**config.mk**
```make
export PLATFORM = ihp-sg13g2
export DESIGN_NAME = mcu_uart_rx
export DESIGN_NICKNAME = d
export VERILOG_FILES = /design/src/rtl/mcu_link_pkg.sv /design/src/rtl/mcu_rx_fifo.sv /design/src/rtl/mcu_uart_rx.sv
export SDC_FILE = /design/constraint.sdc
export NUM_CORES = 1
export LEC_CHECK = 0
export ABC_AREA = 1
export BUFFER_PORTS_ARGS = -buffer_cell sg13g2_buf_2
export CORE_MARGIN = 20
export CORE_UTILIZATION = 30
export DETAILED_ROUTE_END_ITERATION = 10
export MAX_ROUTING_LAYER = Metal4
export PLACE_DENSITY = 0.44
export SLEW_MARGIN = 25
export SYNTH_ARGS = -nofsm -noshare
export SYNTH_HDL_FRONTEND = slang
export SYNTH_HIERARCHICAL = 1
export SYNTH_SLANG_ARGS = --single-unit
```
**constraint.sdc**
```tcl
create_clock -name i_Clock -period 2 [get_ports i_Clock]
set_input_delay 0.2 -clock i_Clock [delete_from_list [all_inputs] [get_ports i_Clock]]
set_output_delay 0.2 -clock i_Clock [all_outputs]
set_load 0.005 [all_outputs]
```
**src/rtl/mcu_link_pkg.sv**
```systemverilog
// Shared definitions for the MCU link: RX FSM state encodings, MCU byte codes
// and the default bit timing for the 122.88 MHz main clock at 19200 baud.
package mcu_link_pkg;

    localparam logic [2:0] RX_IDLE      = 3'd0;
    localparam logic [2:0] RX_START     = 3'd1;
    localparam logic [2:0] RX_DATA      = 3'd2;
    localparam logic [2:0] RX_STOP      = 3'd3;
    localparam logic [2:0] RX_WAIT_HIGH = 3'd4;
    localparam logic [2:0] RX_CLEANUP   = 3'd5;

    localparam logic [7:0] MCU_CODE_RADIO = 8'h23;
    localparam logic [7:0] MCU_CODE_PTT   = 8'h24;

    localparam int RX_CLKS_PER_BIT_DEFAULT = 6400;

endpackage

```
**src/rtl/mcu_rx_fifo.sv**
```systemverilog
// Small synchronous byte FIFO for the MCU RX path; head is shown combinationally.
// Pointers carry one extra MSB so full and empty can be told apart.
module mcu_rx_fifo #(
    parameter int DEPTH = 4,
    parameter int WIDTH = 8
) (
    input  logic             clk_i,
    input  logic             rst_ni,
    input  logic             push_i,
    input  logic             pop_i,
    input  logic [WIDTH-1:0] data_i,
    output logic [WIDTH-1:0] head_o,
    output logic             empty_o,
    output logic             full_o
);
    localparam int AW = $clog2(DEPTH);

    logic [WIDTH-1:0] mem_q [DEPTH];
    logic [AW:0]      wr_ptr_q, wr_ptr_d;
    logic [AW:0]      rd_ptr_q, rd_ptr_d;
    logic             push_ok, pop_ok;

    assign empty_o = (wr_ptr_q == rd_ptr_q);
    assign full_o  = (wr_ptr_q[AW] != rd_ptr_q[AW]) &&
                     (wr_ptr_q[AW-1:0] == rd_ptr_q[AW-1:0]);
    assign head_o  = mem_q[rd_ptr_q[AW-1:0]];

    // A push into a full FIFO is only legal when the head is retired that same cycle.
    assign push_ok  = push_i & (~full_o | pop_i);
    assign pop_ok   = pop_i & ~empty_o;
    assign wr_ptr_d = push_ok ? wr_ptr_q + 1'b1 : wr_ptr_q;
    assign rd_ptr_d = pop_ok  ? rd_ptr_q + 1'b1 : rd_ptr_q;

    always_ff @(posedge clk_i or negedge rst_ni) begin
        if (!rst_ni) begin
            wr_ptr_q <= '0;
            rd_ptr_q <= '0;
            for (int i = 0; i < DEPTH; i++) begin
                mem_q[i] <= '0;
            end
        end else begin
            if (push_ok) begin
                mem_q[wr_ptr_q[AW-1:0]] <= data_i;
            end
            wr_ptr_q <= wr_ptr_d;
            rd_ptr_q <= rd_ptr_d;
        end
    end

endmodule

```
**src/rtl/mcu_uart_rx.sv**
```systemverilog
// 8N1 UART receiver for MCU-to-FPGA bytes with valid/ack handshake and sticky errors.
// Define MCU_RX_FIFO_EN to queue bytes in mcu_rx_fifo instead of a single holding register.
module mcu_uart_rx
    import mcu_link_pkg::*;
#(
    parameter int CLKS_PER_BIT = RX_CLKS_PER_BIT_DEFAULT,
    parameter int FIFO_DEPTH   = 4
) (
    input  logic       i_Clock,
    input  logic       i_Rst_L,
    input  logic       i_RX_Serial,
    input  logic       i_RX_Ack,
    input  logic       i_Clear_Err,
    output logic [7:0] o_RX_Byte,
    output logic       o_RX_Valid,
    output logic       o_RX_Active,
    output logic       o_Frame_Err,
    output logic       o_Overrun
);
    localparam int CNT_W = $clog2(CLKS_PER_BIT) + 1;
    localparam logic [CNT_W-1:0] HALF_LAST = CNT_W'(CLKS_PER_BIT / 2 - 1);
    localparam logic [CNT_W-1:0] BIT_LAST  = CNT_W'(CLKS_PER_BIT - 1);

    logic             rx_meta_q, rx_sync_q;
    logic [1:0]       primed_q;
    logic             armed_q, armed_d;
    logic [2:0]       state_q, state_d;
    logic [CNT_W-1:0] clk_cnt_q, clk_cnt_d;
    logic [2:0]       bit_idx_q, bit_idx_d;
    logic [7:0]       shift_q, shift_d;
    logic             active_q, active_d;
    logic             frame_err_q, frame_err_d;
    logic             overrun_q, overrun_d;
    logic             commit, frame_evt, overrun_evt, ack_eff;

    // Starts are only accepted once the real line has been seen high after reset,
    // so a line that is still low when reset releases cannot fake a start bit.
    assign armed_d = armed_q | (primed_q[1] & rx_sync_q);

    always_comb begin
        state_d   = state_q;
        clk_cnt_d = clk_cnt_q;
        bit_idx_d = bit_idx_q;
        shift_d   = shift_q;
        active_d  = active_q;
        commit    = 1'b0;
        frame_evt = 1'b0;
        case (state_q)
            RX_IDLE: begin
                if (armed_q && !rx_sync_q) begin
                    state_d   = RX_START;
                    clk_cnt_d = '0;
                end
            end
            RX_START: begin
                if (clk_cnt_q == HALF_LAST) begin
                    clk_cnt_d = '0;
                    bit_idx_d = '0;
                    if (!rx_sync_q) begin
                        state_d  = RX_DATA;
                        active_d = 1'b1;
                    end else begin
                        state_d = RX_IDLE;
                    end
                end else begin
                    clk_cnt_d = clk_cnt_q + 1'b1;
                end
            end
            RX_DATA: begin
                if (clk_cnt_q == BIT_LAST) begin
                    clk_cnt_d = '0;
                    shift_d   = {rx_sync_q, shift_q[7:1]};
                    bit_idx_d = bit_idx_q + 1'b1;
                    if (bit_idx_q == 3'd7) begin
                        state_d = RX_STOP;
                    end
                end else begin
                    clk_cnt_d = clk_cnt_q + 1'b1;
                end
            end
            RX_STOP: begin
                if (clk_cnt_q == BIT_LAST) begin
                    clk_cnt_d = '0;
                    active_d  = 1'b0;
                    if (rx_sync_q) begin
                        commit  = 1'b1;
                        state_d = RX_CLEANUP;
                    end else begin
                        frame_evt = 1'b1;
                        state_d   = RX_WAIT_HIGH;
                    end
                end else begin
                    clk_cnt_d = clk_cnt_q + 1'b1;
                end
            end
            RX_WAIT_HIGH: begin
                if (rx_sync_q) begin
                    state_d = RX_IDLE;
                end
            end
            RX_CLEANUP: state_d = RX_IDLE;
            default:    state_d = RX_IDLE;
        endcase
    end

    assign ack_eff = i_RX_Ack & o_RX_Valid;

`ifdef MCU_RX_FIFO_EN
    logic       fifo_push, fifo_empty, fifo_full;
    logic [7:0] fifo_head;

    assign fifo_push   = commit & (~fifo_full | ack_eff);
    assign overrun_evt = commit & fifo_full & ~ack_eff;

    mcu_rx_fifo #(
        .DEPTH (FIFO_DEPTH),
        .WIDTH (8)
    ) u_fifo (
        .clk_i   (i_Clock),
        .rst_ni  (i_Rst_L),
        .push_i  (fifo_push),
        .pop_i   (ack_eff),
        .data_i  (shift_q),
        .head_o  (fifo_head),
        .empty_o (fifo_empty),
        .full_o  (fifo_full)
    );

    assign o_RX_Byte  = fifo_head;
    assign o_RX_Valid = ~fifo_empty;
`else
    logic [7:0] hold_q, hold_d;
    logic       valid_q, valid_d;

    // A commit that coincides with an ack replaces the held byte instead of overrunning.
    always_comb begin
        hold_d      = hold_q;
        valid_d     = valid_q;
        overrun_evt = 1'b0;
        if (commit) begin
            if (!valid_q || ack_eff) begin
                hold_d  = shift_q;
                valid_d = 1'b1;
            end else begin
                overrun_evt = 1'b1;
            end
        end else if (ack_eff) begin
            valid_d = 1'b0;
        end
    end

    always_ff @(posedge i_Clock or negedge i_Rst_L) begin
        if (!i_Rst_L) begin
            hold_q  <= '0;
            valid_q <= 1'b0;
        end else begin
            hold_q  <= hold_d;
            valid_q <= valid_d;
        end
    end

    assign o_RX_Byte  = hold_q;
    assign o_RX_Valid = valid_q;
`endif

    assign frame_err_d = frame_evt   | (frame_err_q & ~i_Clear_Err);
    assign overrun_d   = overrun_evt | (overrun_q & ~i_Clear_Err);

    always_ff @(posedge i_Clock or negedge i_Rst_L) begin
        if (!i_Rst_L) begin
            rx_meta_q   <= 1'b1;
            rx_sync_q   <= 1'b1;
            primed_q    <= '0;
            armed_q     <= 1'b0;
            state_q     <= RX_IDLE;
            clk_cnt_q   <= '0;
            bit_idx_q   <= '0;
            shift_q     <= '0;
            active_q    <= 1'b0;
            frame_err_q <= 1'b0;
            overrun_q   <= 1'b0;
        end else begin
            rx_meta_q   <= i_RX_Serial;
            rx_sync_q   <= rx_meta_q;
            primed_q    <= {primed_q[0], 1'b1};
            armed_q     <= armed_d;
            state_q     <= state_d;
            clk_cnt_q   <= clk_cnt_d;
            bit_idx_q   <= bit_idx_d;
            shift_q     <= shift_d;
            active_q    <= active_d;
            frame_err_q <= frame_err_d;
            overrun_q   <= overrun_d;
        end
    end

    assign o_RX_Active = active_q;
    assign o_Frame_Err = frame_err_q;
    assign o_Overrun   = overrun_q;

endmodule
```
After elaboration in Yosys (flattened, before gate mapping)
Cells that the tools add are included.

Register bits: 45. Latch bits: 0. Memory bits (writable): 0. Memory bits (read-only): 0. Input bits: 5. Output and inout bits: 12. Logic and storage cells: 86. Memories: 0.

$add $sub $neg: 2. Multiply operators: 0. Div/mod/pow operators: 0. Order comparisons: 0. Equal/unequal tests: 15. Shift-type cells: 0. Mux-type cells: 31. Bitwise operators: 8. Reduce and logical (&&, ||, !) cells: 17.

Operator list (number): 14-bit two-way mux (3); 14-bit one-hot mux with 3 select lines (1); 3-bit two-way mux (8); 1-bit two-way mux (15); 3-bit one-hot mux with 5 select lines (1); 14-bit by 1-bit adder with 14-bit output, second input constant (1); 14-bit by 12-bit == test with 1-bit output, second input constant (1); 14-bit by 13-bit == test with 1-bit output, second input constant (1); 2-bit inequality test, second input constant (7); 2-bit AND reduction (4); 3-bit by 2-bit == test with 1-bit output, second input constant (2); 3-bit == test, second input constant (2); 3-bit one-hot mux with 2 select lines (1); 6-bit AND reduction (1); 2-bit nonzero test (3); 1-bit bitwise AND (4); 4-bit AND reduction (1); 3-bit by 1-bit adder with 3-bit output, second input constant (1); 3-bit by 1-bit == test with 1-bit output, second input constant (1); 3-bit zero test (1); 1-bit bitwise OR (3); 3-bit AND reduction (1); 3-bit nonzero test (1); 1-bit zero test (2); 7 further kinds (7).

Logic depth before layout (Yosys ltp)
Gate-level depths: netlist of run 1.

Depth in word-level cells: 5. Gate-level depth with buffers: 10. Gate-level depth less buffers: 10.

Least setup slack after synthesis of run 1
No wires, ideal clock.

Path kind: reg2reg. Start point: register clk_cnt_q[0]. End point: register hold_q[1] (netlist: o_RX_Byte[1]). Setup time: 0.127 ns. Arrival time: 1.018 ns. Required time: 1.873 ns. Slack: 0.855 ns. Stages on the path, launching flop included: 10. Path buffers: 1. Period minus slack after synthesis: 1.145 ns. Cells stage by stage: dfrbpq_1 -> nand3_1 -> nor3_2 -> nand2_2 -> inv_2 -> nand3_1 -> nor2b_2 -> nand2_2 -> buf_4 -> o21ai_1.

Word-level cells in the longest chain between the ends: 4.

RTL lines: from (decl) (RTL line mcu_uart_rx.sv:28) `logic [CNT_W-1:0] clk_cnt_q, clk_cnt_d;`; from (signal assigned) (RTL line mcu_uart_rx.sv:188) `clk_cnt_q <= clk_cnt_d;`; 14-bit by 13-bit == test with 1-bit output (RTL line mcu_uart_rx.sv:82) `if (clk_cnt_q == BIT_LAST) begin`; 1-bit two-way mux (RTL line mcu_uart_rx.sv:82); 1-bit two-way mux (RTL line mcu_uart_rx.sv:48) `case (state_q)`; 2-bit AND reduction (no line); to (signal assigned) (RTL line mcu_uart_rx.sv:157) `hold_q <= hold_d;`; to (decl) (RTL line mcu_uart_rx.sv:132) `logic [7:0] hold_q, hold_d;`.

No other way between the ends. A chain may end at the register's enable or synchronous reset.

Worst setup path in the final report of run 1
Start point: register clk_cnt_q[0]. End point: register hold_q[4] (netlist: o_RX_Byte[4]).

The elaborated chain is that of the path after synthesis.

==> flow_summary_export.csv, run 1 <==
group,metric,value,unit
outcome,outcome,"completed",
sta,finalCriticalPeriod,1.42,ns
worst_setup_path,startpoint_type,"flip-flop",
detailed_routing,dr_wl_metal4,61,um
die,fp.dieArea,23000,sq um
die,die_w,152,um
sta,rsz0062_at_grt,"false",
yosys,synth_top_cell_area_share,58.8,%
yosys,avgSynthCellArea,16.4,sq um
detailed_routing,drt-vias-per-instance,5.66,
sta,fin_crit_sh,70.9,%
pwr,irDropWorstVdd,3.37,mV
detailed_routing,routed.top_layer,"Metal4",
hold_path,min_to,"rx_meta_q",
cells_and_area,nets,272,
sta,fmax,705,MHz
sta,slew_viol_final,0,
sta,setup_viol,0,
pwr,power-per-cell-area,515,nW/um^2
clock_network,cts_tree,"done",
yosys,syn_nets,234,
sta,maxSlewHeadroom,90.5,%
detailed_routing,drc_errors,0,
grt,grt_max_degree,9,
detailed_routing,wl_per_cell,22.2,um
yosys,syn_inst,229,
grt,grt_pass1_vias,1631,
clock_network,root_buffer,"buf_4",
sta,finalHoldViolCount,0,
die,coreArea,11800,sq um
clock_network,postCtsHoldBufs,0,
hold_path,min_from,"i_RX_Serial",
detailed_routing,drtAntennaViolNets,0,
clock_network,cts_sinks,45,
clock_network,clock_latency,0.23,ns
detailed_routing,drt_iter0_drc,47,
yosys,ys_top_cells_by_area,"dfrbpq_1 (59%), nand2_1 (6.4%), o21ai_1 (6.1%)",
die,die_h,152,um
grt,grt_pass1_wl,9.80,mm
worst_setup_path,rr_startpoint,"clk_cnt_q[0]",
worst_setup_path,cp_max_fo,8,
sta,fin_skew,0.00703,ns
die,tap_cells,0,
yosys,synth_ff_type,"dfrbpq_1",
yosys,synth.top_cells.by_count,"dfrbpq_1 (45), inv_1 (36), nand2_1 (33)",
die,initial_utilization,31.8,%
detailed_routing,vias,1516,
yosys,syn-cell-area,3750,sq um
cells_and_area,syn2layout_area_growth,9.54,%
detailed_routing,wl_metal2,3.29,mm
clock_network,clockBufferDepth,2,
worst_setup_path,r2r_end,"o_RX_Byte[4]",
clock_network,cts_max_level,3,
worst_setup_path,cp.required,2.09,ns
clock_network,cts-resized-gates,0,
worst_setup_path,rr_worst_depth,9,
grt,grt_overflow,0,
sta,worstMarginPinSlew,0.239,ns
sta,drv_fanout,0,
clock_network,cts.clk_slew.worst_paths,0.05,ns
die,num_io_pins,17,
hold_path,hp-class,"in2reg",
clock_network,cts_inserted_buffers,9,
detailed_routing,drtPass1Iterations,4,
yosys,seq_area_frac_synth,58.8,%
cells_and_area,n_fill_cell,779,
pwr,p_leak,492,nW
detailed_routing,wl,5.94,mm
yosys,yosysWarnings,3,
yosys,yosysTopAreaCell,"dfrbpq_1",
flow_run,cap_violations,0,
worst_setup_path,criticalPathCategory,"reg2reg",
placed_design,gp_congestion,0.578,
sta,tns,0,ns
grt,groute.usage.overall,5.28,%
cells_and_area,diodes,0,
clock_network,cts_setup_buffers,0,
hold_path,hold_path_depth,2,
yosys,synth.most_common_cell,"dfrbpq_1",
sta,setup_ws,0.581,ns
die,rows,28,
placed_design,port_buffers,16,
placed_design,pre_cts_slack,0.594,ns
worst_setup_path,worstPathArrival,1.51,ns
worst_setup_path,crit_start,"clk_cnt_q[0]",
yosys,synth_cell_types,26,
worst_setup_path,end_kind,"flip-flop",
cells_and_area,drive_gt1_share,14.9,%
grt,antenna_found_initial,0,
yosys,synth_seq_cells,45,
placed_design,place_hpwl,4.55,mm
detailed_routing,route.metal3.wl,2.60,mm
worst_setup_path,ff2ff_setup_slack,0.58,ns
## flip-flops by register name, indices dropped and copies added, names as in the netlist
signal and flops:
armed_q 1, bit_idx_q 3, clk_cnt_q 14, o_Frame_Err 1
o_Overrun 1, o_RX_Active 1, o_RX_Byte 8, o_RX_Valid 1
primed_q 2, rx_meta_q 1, rx_sync_q 1, shift_q 8
state_q 3
## routing by layer
metal / vias to the layer above / track usage (%)
Metal5: - / -
Metal4: 0 / 0
Metal3: 9 / 6.26
Metal2: 651 / 9.28
Metal1: 856 / -
## placed cells by master, fill, tap and decap left out, drive strengths merged, types with 8 or more instances in the layout
cell type,netlist,final
nor2b,8,8
inv,38,41
nand2,37,37
buf,2,38
nand3,13,13
a21oi,12,12
dfrbpq,45,45
nor3,12,12
nor2,19,19
o21ai,25,25
## final cells by class
class,count,area [sq um],share of cell area (%)
clock buffers,9,131,3.18
clock inverters,3,16.3,0.398
inverters,38,210,5.13
multi-input cells,143,1300,31.6
flip-flops and latches,45,2200,53.7
tie cells,1,7.26,0.177
repair buffers,29,240,5.83
## kinds of logic (layout without fill, tap and decap cells)
family / count (synthesis) / after routing / share of synthesized area (%)
multiplexers: 1 / 1 / 0.484
XOR/XNOR: 1 / 1 / 0.387
other: 1 / 1 / 0.194
flip-flops: 45 / 45 / 58.8
buffers and inverters: 40 / 79 / 6.39
AO/OA/AOI/OAI: 39 / 39 / 9.78
AND/OR/NAND/NOR: 102 / 102 / 24.0
## metrics by stage
stage	utilization [%]	power [mW]	instances	hold slack [ns]	cell area, sq um
6_report	34.8	2.11	268	0.0721	4110
2_1_floorplan	-	1.66	229	0.184	3750
3_3_place_gp	33.6	1.77	256	0.184	3960
3_5_place_dp	33.6	1.76	256	0.185	3960
4_1_cts	34.8	2.14	268	0.0544	4110
5_1_grt	34.8	2.23	268	0.0439	4110
## where the power goes
group	switching, mW	internal, mW
sequential	0.0433	1.36
clock	0.199	0.170
combinational	0.214	0.131
## critical path, cell delays in order (launching register included)
cell and delay [ns]:
dfrbpq_1 0.21, nand3_1 0.16, nor3_2 0.16, nand2_2 0.09, inv_2 0.05, nand3_1 0.11
nor2b_2 0.09, nand2_2 0.12, buf_1 0.17, o21ai_1 0.12
## worst max-delay path by stage
stage                         endpoint
after floorplan           o_RX_Byte[1]
after global placement    o_RX_Byte[7]
after detailed placement  o_RX_Byte[4]
after CTS                 o_RX_Byte[4]
after global routing      o_RX_Byte[4]
final                     o_RX_Byte[4]
No activity file was read; power rests on OpenSTA's default activity.
==> run 2: changes to the inputs <==
--- a/config.mk
+++ b/config.mk
@@ -11,7 +11,7 @@
 export CORE_UTILIZATION = 30
 export DETAILED_ROUTE_END_ITERATION = 10
 export MAX_ROUTING_LAYER = Metal4
-export PLACE_DENSITY = 0.44
+export PLACE_DENSITY = 0.45
 export SLEW_MARGIN = 25
 export SYNTH_ARGS = -nofsm -noshare
 export SYNTH_HDL_FRONTEND = slang
==> constraint.sdc (replaced) <==
create_clock -name i_Clock -period 1.17 [get_ports i_Clock]
set_input_delay 0.117 -clock i_Clock [delete_from_list [all_inputs] [get_ports i_Clock]]
set_output_delay 0.117 -clock i_Clock [all_outputs]
set_load 0.005 [all_outputs]
==> run 2 against run 1 <==
The flow now finishes with violations (setup timing); sequential power is 70% higher; routed wire length is 9.5% higher; core utilization is 5.1 points higher; worst hold slack better by 0.027 ns; largest cell class unchanged.
==> flow_summary_export.csv, run 2 (synthesized netlist as in run 1, its figures left out) <==
group,metric,value,unit
die,fp.dieArea,23000,sq um
worst_setup_path,rr_worst_depth,10,
cells_and_area,syn2layout_area_growth,25.6,%
worst_setup_path,crit_start,"clk_cnt_q[2]",
worst_setup_path,worstPathArrival,1.36,ns
worst_setup_path,startpoint_type,"flip-flop",
worst_setup_path,end_kind,"flip-flop",
cells_and_area,largest_reg_flops,14,
grt,grt_overflow,0,
worst_setup_path,criticalPathCategory,"reg2reg",
clock_network,cts_sinks,45,
placed_design,pre_cts_slack,-0.0403,ns
hold_path,hold_path_depth,4,
cells_and_area,mostFrequentLayoutCell,"buf_1",
sta,setup_ws,-0.0769,ns
die,rows,28,
cells_and_area,multiInputGateArea,1390,sq um
detailed_routing,drt_iter0_drc,48,
sta,rsz0062_at_grt,"true",
cells_and_area,nets,330,
pwr,power-per-cell-area,816,nW/um^2
sta,finalCriticalPeriod,1.25,ns
pwr,irDropWorstVdd,16.5,mV
cells_and_area,drive_gt1_share,23.9,%
grt,grt_pass1_wl,10.8,mm
clock_network,cts_max_level,3,
detailed_routing,drtPass1Iterations,4,
detailed_routing,vias,1737,
cells_and_area,seq_area,2210,sq um
detailed_routing,drtAntennaViolNets,0,
grt,grt_max_degree,9,
cells_and_area,final_cell_mix,"buf_1 (53), dfrbpq_1 (43), inv_1 (37)",
flow_run,cap_violations,0,
detailed_routing,dr_wl_metal4,69,um
placed_design,gp_congestion,0.582,
worst_setup_path,r2r_end,"state_q[1]",
cells_and_area,diodes,0,
sta,worstMarginPinSlew,0.269,ns
detailed_routing,routed.top_layer,"Metal4",
sta,finalHoldViolCount,0,
detailed_routing,wl_per_cell,20.0,um
worst_setup_path,cpMaxStageDelayCell,"dfrbpq_1",
die,num_io_pins,17,
hold_path,hp-class,"in2reg",
die,tap_cells,0,
worst_setup_path,path_cells,"nand3_1 -> nor3_2 -> nand2_2 -> buf_1 -> nor2b_2 -> nor2_2 -> a21oi_1 -> nor2b_2 -> nor2_2 -> a21oi_2",
detailed_routing,route.metal3.wl,2.85,mm
die,die_h,152,um
die,coreArea,11800,sq um
clock_network,cts_inserted_buffers,9,
sta,setup_viol,16,
detailed_routing,wl,6.51,mm
placed_design,port_buffers,16,
clock_network,clock_latency,0.23,ns
clock_network,cts.clk_slew.worst_paths,0.05,ns
placed_design,place_hpwl,4.92,mm
detailed_routing,drt-vias-per-instance,5.33,
outcome,violations,"setup timing",
sta,slew_viol_final,0,
die,die_w,152,um
pwr,p_leak,463,nW
worst_setup_path,cp.required,1.29,ns
sta,fin_crit_sh,107,%
worst_setup_path,critPathMaxStageDelay,0.19,ns
worst_setup_path,cp_max_fo,3,
grt,groute.usage.overall,5.76,%
cells_and_area,fin_util,39.9,%
clock_network,cts_tree,"done",
grt,antenna_found_initial,0,
hold_path,min_from,"i_Clear_Err",
sta,fmax,802,MHz
detailed_routing,wl_metal2,3.59,mm
hold_path,min_to,"o_Overrun",
grt,grt_pass1_vias,1859,
cells_and_area,n_fill_cell,747,
sta,fin_skew,0.00321,ns
sta,hold_ws,0.0988,ns
sta,maxSlewHeadroom,89.3,%
die,initial_utilization,31.8,%
clock_network,root_buffer,"buf_4",
sta,tns,-0.348,ns
cells_and_area,regMostFlops,"clk_cnt_q",
clock_network,clockBufferDepth,2,
worst_setup_path,ff2ff_setup_slack,-0.08,ns
outcome,outcome,"complete, but fails checks",
sta,drv_fanout,0,
detailed_routing,drc_errors,0,
worst_setup_path,rr_startpoint,"clk_cnt_q[2]",
==> run 2: cell types whose count changed in the layout (fill, tap and decap cells not counted), sizes merged <==
cell and change:
dlygate4sd3 +1, buf +57
==> run 2: cell type report <==
cell class	instances	share of cell area, %
Clock buffer	9	2.77
Clock inverter	3	0.347
Inverter	38	4.55
Multi-Input combinational cell	143	29.4
Sequential cell	45	46.9
Tie cell	1	0.154
Timing Repair Buffer	87	15.8
==> run 2: power by group <==
| part | internal, mW | switching [mW] | total [mW] |
|---|---|---|---|
| Clock | 0.290 | 0.342 | 0.633 |
| Sequential | 2.32 | 0.0619 | 2.38 |
| Combinational | 0.357 | 0.469 | 0.825 |
==> run 2: metrics by stage <==
stage	std cells	cell area, sq um	power [mW]
4_1_cts	323	4550	3.83
3_3_place_gp	294	4260	3.13
3_5_place_dp	294	4260	3.13
2_1_floorplan	229	3750	2.83
6_report	326	4710	3.84
5_1_grt	326	4710	4.06
==> run 2: worst max path at each step <==
stage	end	slack (ns)
2_1_floorplan	o_RX_Byte[1]	0.03
3_3_place_gp	clk_cnt_q[13]	-0.04
3_5_place_dp	bit_idx_q[2]	-0.04
5_1_grt	state_q[1]	-0.18
6_report	state_q[1]	-0.08
4_1_cts	bit_idx_q[2]	-0.03
==> run 2: timing repair <==
action                                  4_1_cts  5_1_grt
endpoints found under the setup margin       16       37
resized for setup                             3       29
setup buffers                                16        9
pin swaps                                     2        8
hold endpoints to repair                      1        0
hold buffers                                  1        0
==> run 2: layer usage <==
layer,vias to the layer above,GRT usage (%)
Metal1,975,-
Metal2,743,9.81
Metal3,19,7.05
Metal4,0,0
Metal5,-,-
==> run 2: critical path: cells and delay by family (launching register included) <==
family / cells / cell delay (ns)
and+or+nand+nor: 7 / 0.69
buffers and inverters: 1 / 0.09
DFF: 1 / 0.19
AOI/OAI and AO/OA: 2 / 0.18
==> run 3: changes to the inputs <==
--- a/config.mk
+++ b/config.mk
@@ -11,7 +11,7 @@
 export CORE_UTILIZATION = 30
 export DETAILED_ROUTE_END_ITERATION = 10
 export MAX_ROUTING_LAYER = Metal4
-export PLACE_DENSITY = 0.45
+export PLACE_DENSITY_LB_ADDON = 0.1
 export SLEW_MARGIN = 25
 export SYNTH_ARGS = -nofsm -noshare
 export SYNTH_HDL_FRONTEND = slang
==> run 3 against run 2 <==
The run still ends with setup timing unresolved; setup slack got worse by 0.028 ns; flip-flop and latch count unchanged; register-to-register slack got worse by 0.03 ns; largest power group unchanged.
==> flow_summary_export.csv, run 3 (synthesized netlist as in run 1, its figures left out) <==
group,metric,value,unit
outcome,outcome,"complete, but fails checks",
outcome,violations,"setup timing",
clock_network,cts.clk_slew.worst_paths,0.05,ns
detailed_routing,wl_per_cell,20.5,um
detailed_routing,drtAntennaViolNets,0,
worst_setup_path,startpoint_type,"flip-flop",
sta,finalHoldViolCount,0,
detailed_routing,drt_iter0_drc,87,
grt,grt_pass1_vias,1843,
clock_network,cts_max_level,3,
worst_setup_path,cp.required,1.29,ns
worst_setup_path,cp_max_fo,3,
clock_network,cts_tree,"done",
flow_run,cap_violations,0,
die,rows,28,
worst_setup_path,ff2ff_setup_slack,-0.11,ns
detailed_routing,wl,6.82,mm
worst_setup_path,criticalPathCategory,"reg2reg",
grt,antenna_found_initial,0,
sta,fin_crit_sh,109,%
sta,setup_viol,28,
sta,fin_skew,0.00929,ns
worst_setup_path,crit_family,"simple AND/OR/NAND/NOR gates",
grt,grt_pass1_wl,10.8,mm
sta,fmax,784,MHz
die,num_io_pins,17,
placed_design,place_hpwl,5.03,mm
sta,rsz0062_at_grt,"true",
placed_design,port_buffers,16,
detailed_routing,drt-vias-per-instance,5.24,
worst_setup_path,crit_top_cell,"nor2b_2",
sta,slew_viol_final,0,
worst_setup_path,rr_worst_depth,11,
clock_network,cts_inserted_buffers,9,
cells_and_area,regMostFlops,"clk_cnt_q",
die,coreArea,11800,sq um
die,tap_cells,0,
die,initial_utilization,31.8,%
detailed_routing,vias,1745,
cells_and_area,final_cell_mix,"buf_1 (56), dfrbpq_1 (44), inv_1 (35)",
pwr,power-per-cell-area,805,nW/um^2
pwr,p_leak,455,nW
sta,finalCriticalPeriod,1.28,ns
worst_setup_path,path_cells,"nand3_1 -> nor3_2 -> nand2_2 -> buf_2 -> nor2b_2 -> nor2_2 -> buf_1 -> a21oi_2 -> nor2b_2 -> nor2_1 -> a21oi_1",
sta,drv_fanout,0,
placed_design,place_area,4280,sq um
worst_setup_path,crit_cells,11,
cells_and_area,diodes,0,
grt,grt_max_degree,9,
worst_setup_path,end_kind,"flip-flop",
grt,groute.usage.overall,5.86,%
cells_and_area,fin_area,4820,sq um
detailed_routing,drtPass1Iterations,4,
detailed_routing,drc_errors,0,
clock_network,cts_sinks,45,
grt,grt_overflow,0,
sta,maxSlewHeadroom,88.6,%
placed_design,gp_congestion,0.577,
worst_setup_path,r2r_end,"state_q[1]",
cells_and_area,syn2layout_area_growth,28.7,%
worst_setup_path,rr_startpoint,"clk_cnt_q[0]",
worst_setup_path,crit_start,"clk_cnt_q[0]",
placed_design,pre_cts_slack,-0.113,ns
worst_setup_path,worstPathArrival,1.39,ns
cells_and_area,fin_util,40.9,%
sta,setup_ws,-0.105,ns
cells_and_area,n_fill_cell,752,
hold_path,hp-class,"in2async",
clock_network,clock_latency,0.23,ns
clock_network,clockBufferDepth,2,
die,fp.dieArea,23000,sq um
cells_and_area,mostFrequentLayoutCell,"buf_1",
clock_network,root_buffer,"buf_4",
worst_setup_path,cpMaxStageDelayCell,"dfrbpq_1",
die,die_w,152,um
cells_and_area,drive_gt1_share,25.5,%
die,die_h,152,um
worst_setup_path,critPathBufInv,2,
cells_and_area,nets,337,
sta,worstMarginPinSlew,0.285,ns
worst_setup_path,critPathMaxStageDelay,0.19,ns
pwr,irDropWorstVdd,7.59,mV
worst_setup_path,crit_end,"state_q[1]",
cells_and_area,largest_reg_flops,14,
==> run 3: worst reg2reg max path, stage delays in order (launching register included) <==
cell and delay, ns:
dfrbpq_1 0.19, nand3_1 0.11, nor3_2 0.16, nand2_2 0.09, buf_2 0.09, nor2b_2 0.05, nor2_2 0.05, buf_1 0.08
a21oi_2 0.08, nor2b_2 0.15, nor2_1 0.05, a21oi_1 0.06
==> run 3: report_power, final <==
group          internal [mW]  switching, mW
Combinational          0.374          0.478
Sequential              2.32         0.0660
Clock                  0.291          0.352
Total                   2.98          0.896
==> run 3: worst min-delay path by stage <==
stage | depth (start not counted) | start | end | slack, ns
CTS | 4 | i_Clear_Err | o_Overrun | 0.09
finish | 1 | i_Rst_L | primed_q[1] | 0.10
detailed placement | 0 | primed_q[0] | primed_q[1] | 0.18
global placement | 0 | rx_meta_q | rx_sync_q | 0.18
floorplan | 1 | i_RX_Serial | rx_meta_q | 0.17
global route | 1 | i_Rst_L | primed_q[1] | 0.09
==> run 3: layout make-up <==
type / count / area (sq um) / share of cell area (%)
Inverter: 38 / 221 / 4.59
Sequential cell: 45 / 2210 / 45.7
Clock inverter: 3 / 16.3 / 0.339
Multi-Input combinational cell: 143 / 1380 / 28.7
Tie cell: 1 / 7.26 / 0.150
Timing Repair Buffer: 94 / 858 / 17.8
Clock buffer: 9 / 131 / 2.71
==> run 3: through the flow <==
step	TNS [ns]	hold slack (ns)	instances	total power, mW
2_1_floorplan	0	0.168	229	2.83
3_3_place_gp	-0.490	0.184	297	3.15
3_5_place_dp	-0.777	0.185	297	3.15
4_1_cts	-0.742	0.0926	322	3.83
5_1_grt	-4.29	0.0913	333	4.09
6_report	-1.43	0.103	333	3.88
==> run 3: repair_timing <==
item	in CTS	in global routing
setup buffers	12	13
hold buffers	1	0
pin swaps	1	10
endpoints found under the hold margin	1	0
gates resized for setup	11	34
endpoints found under the setup margin	25	37
==> run 3: layer usage <==
metal   up-vias  track usage [%]  routed length, um
Metal1      985                -                  -
Metal2      746             10.2               3810
Metal3       14             7.00               2940
Metal4        0                0                 65
Metal5        -                -                  0
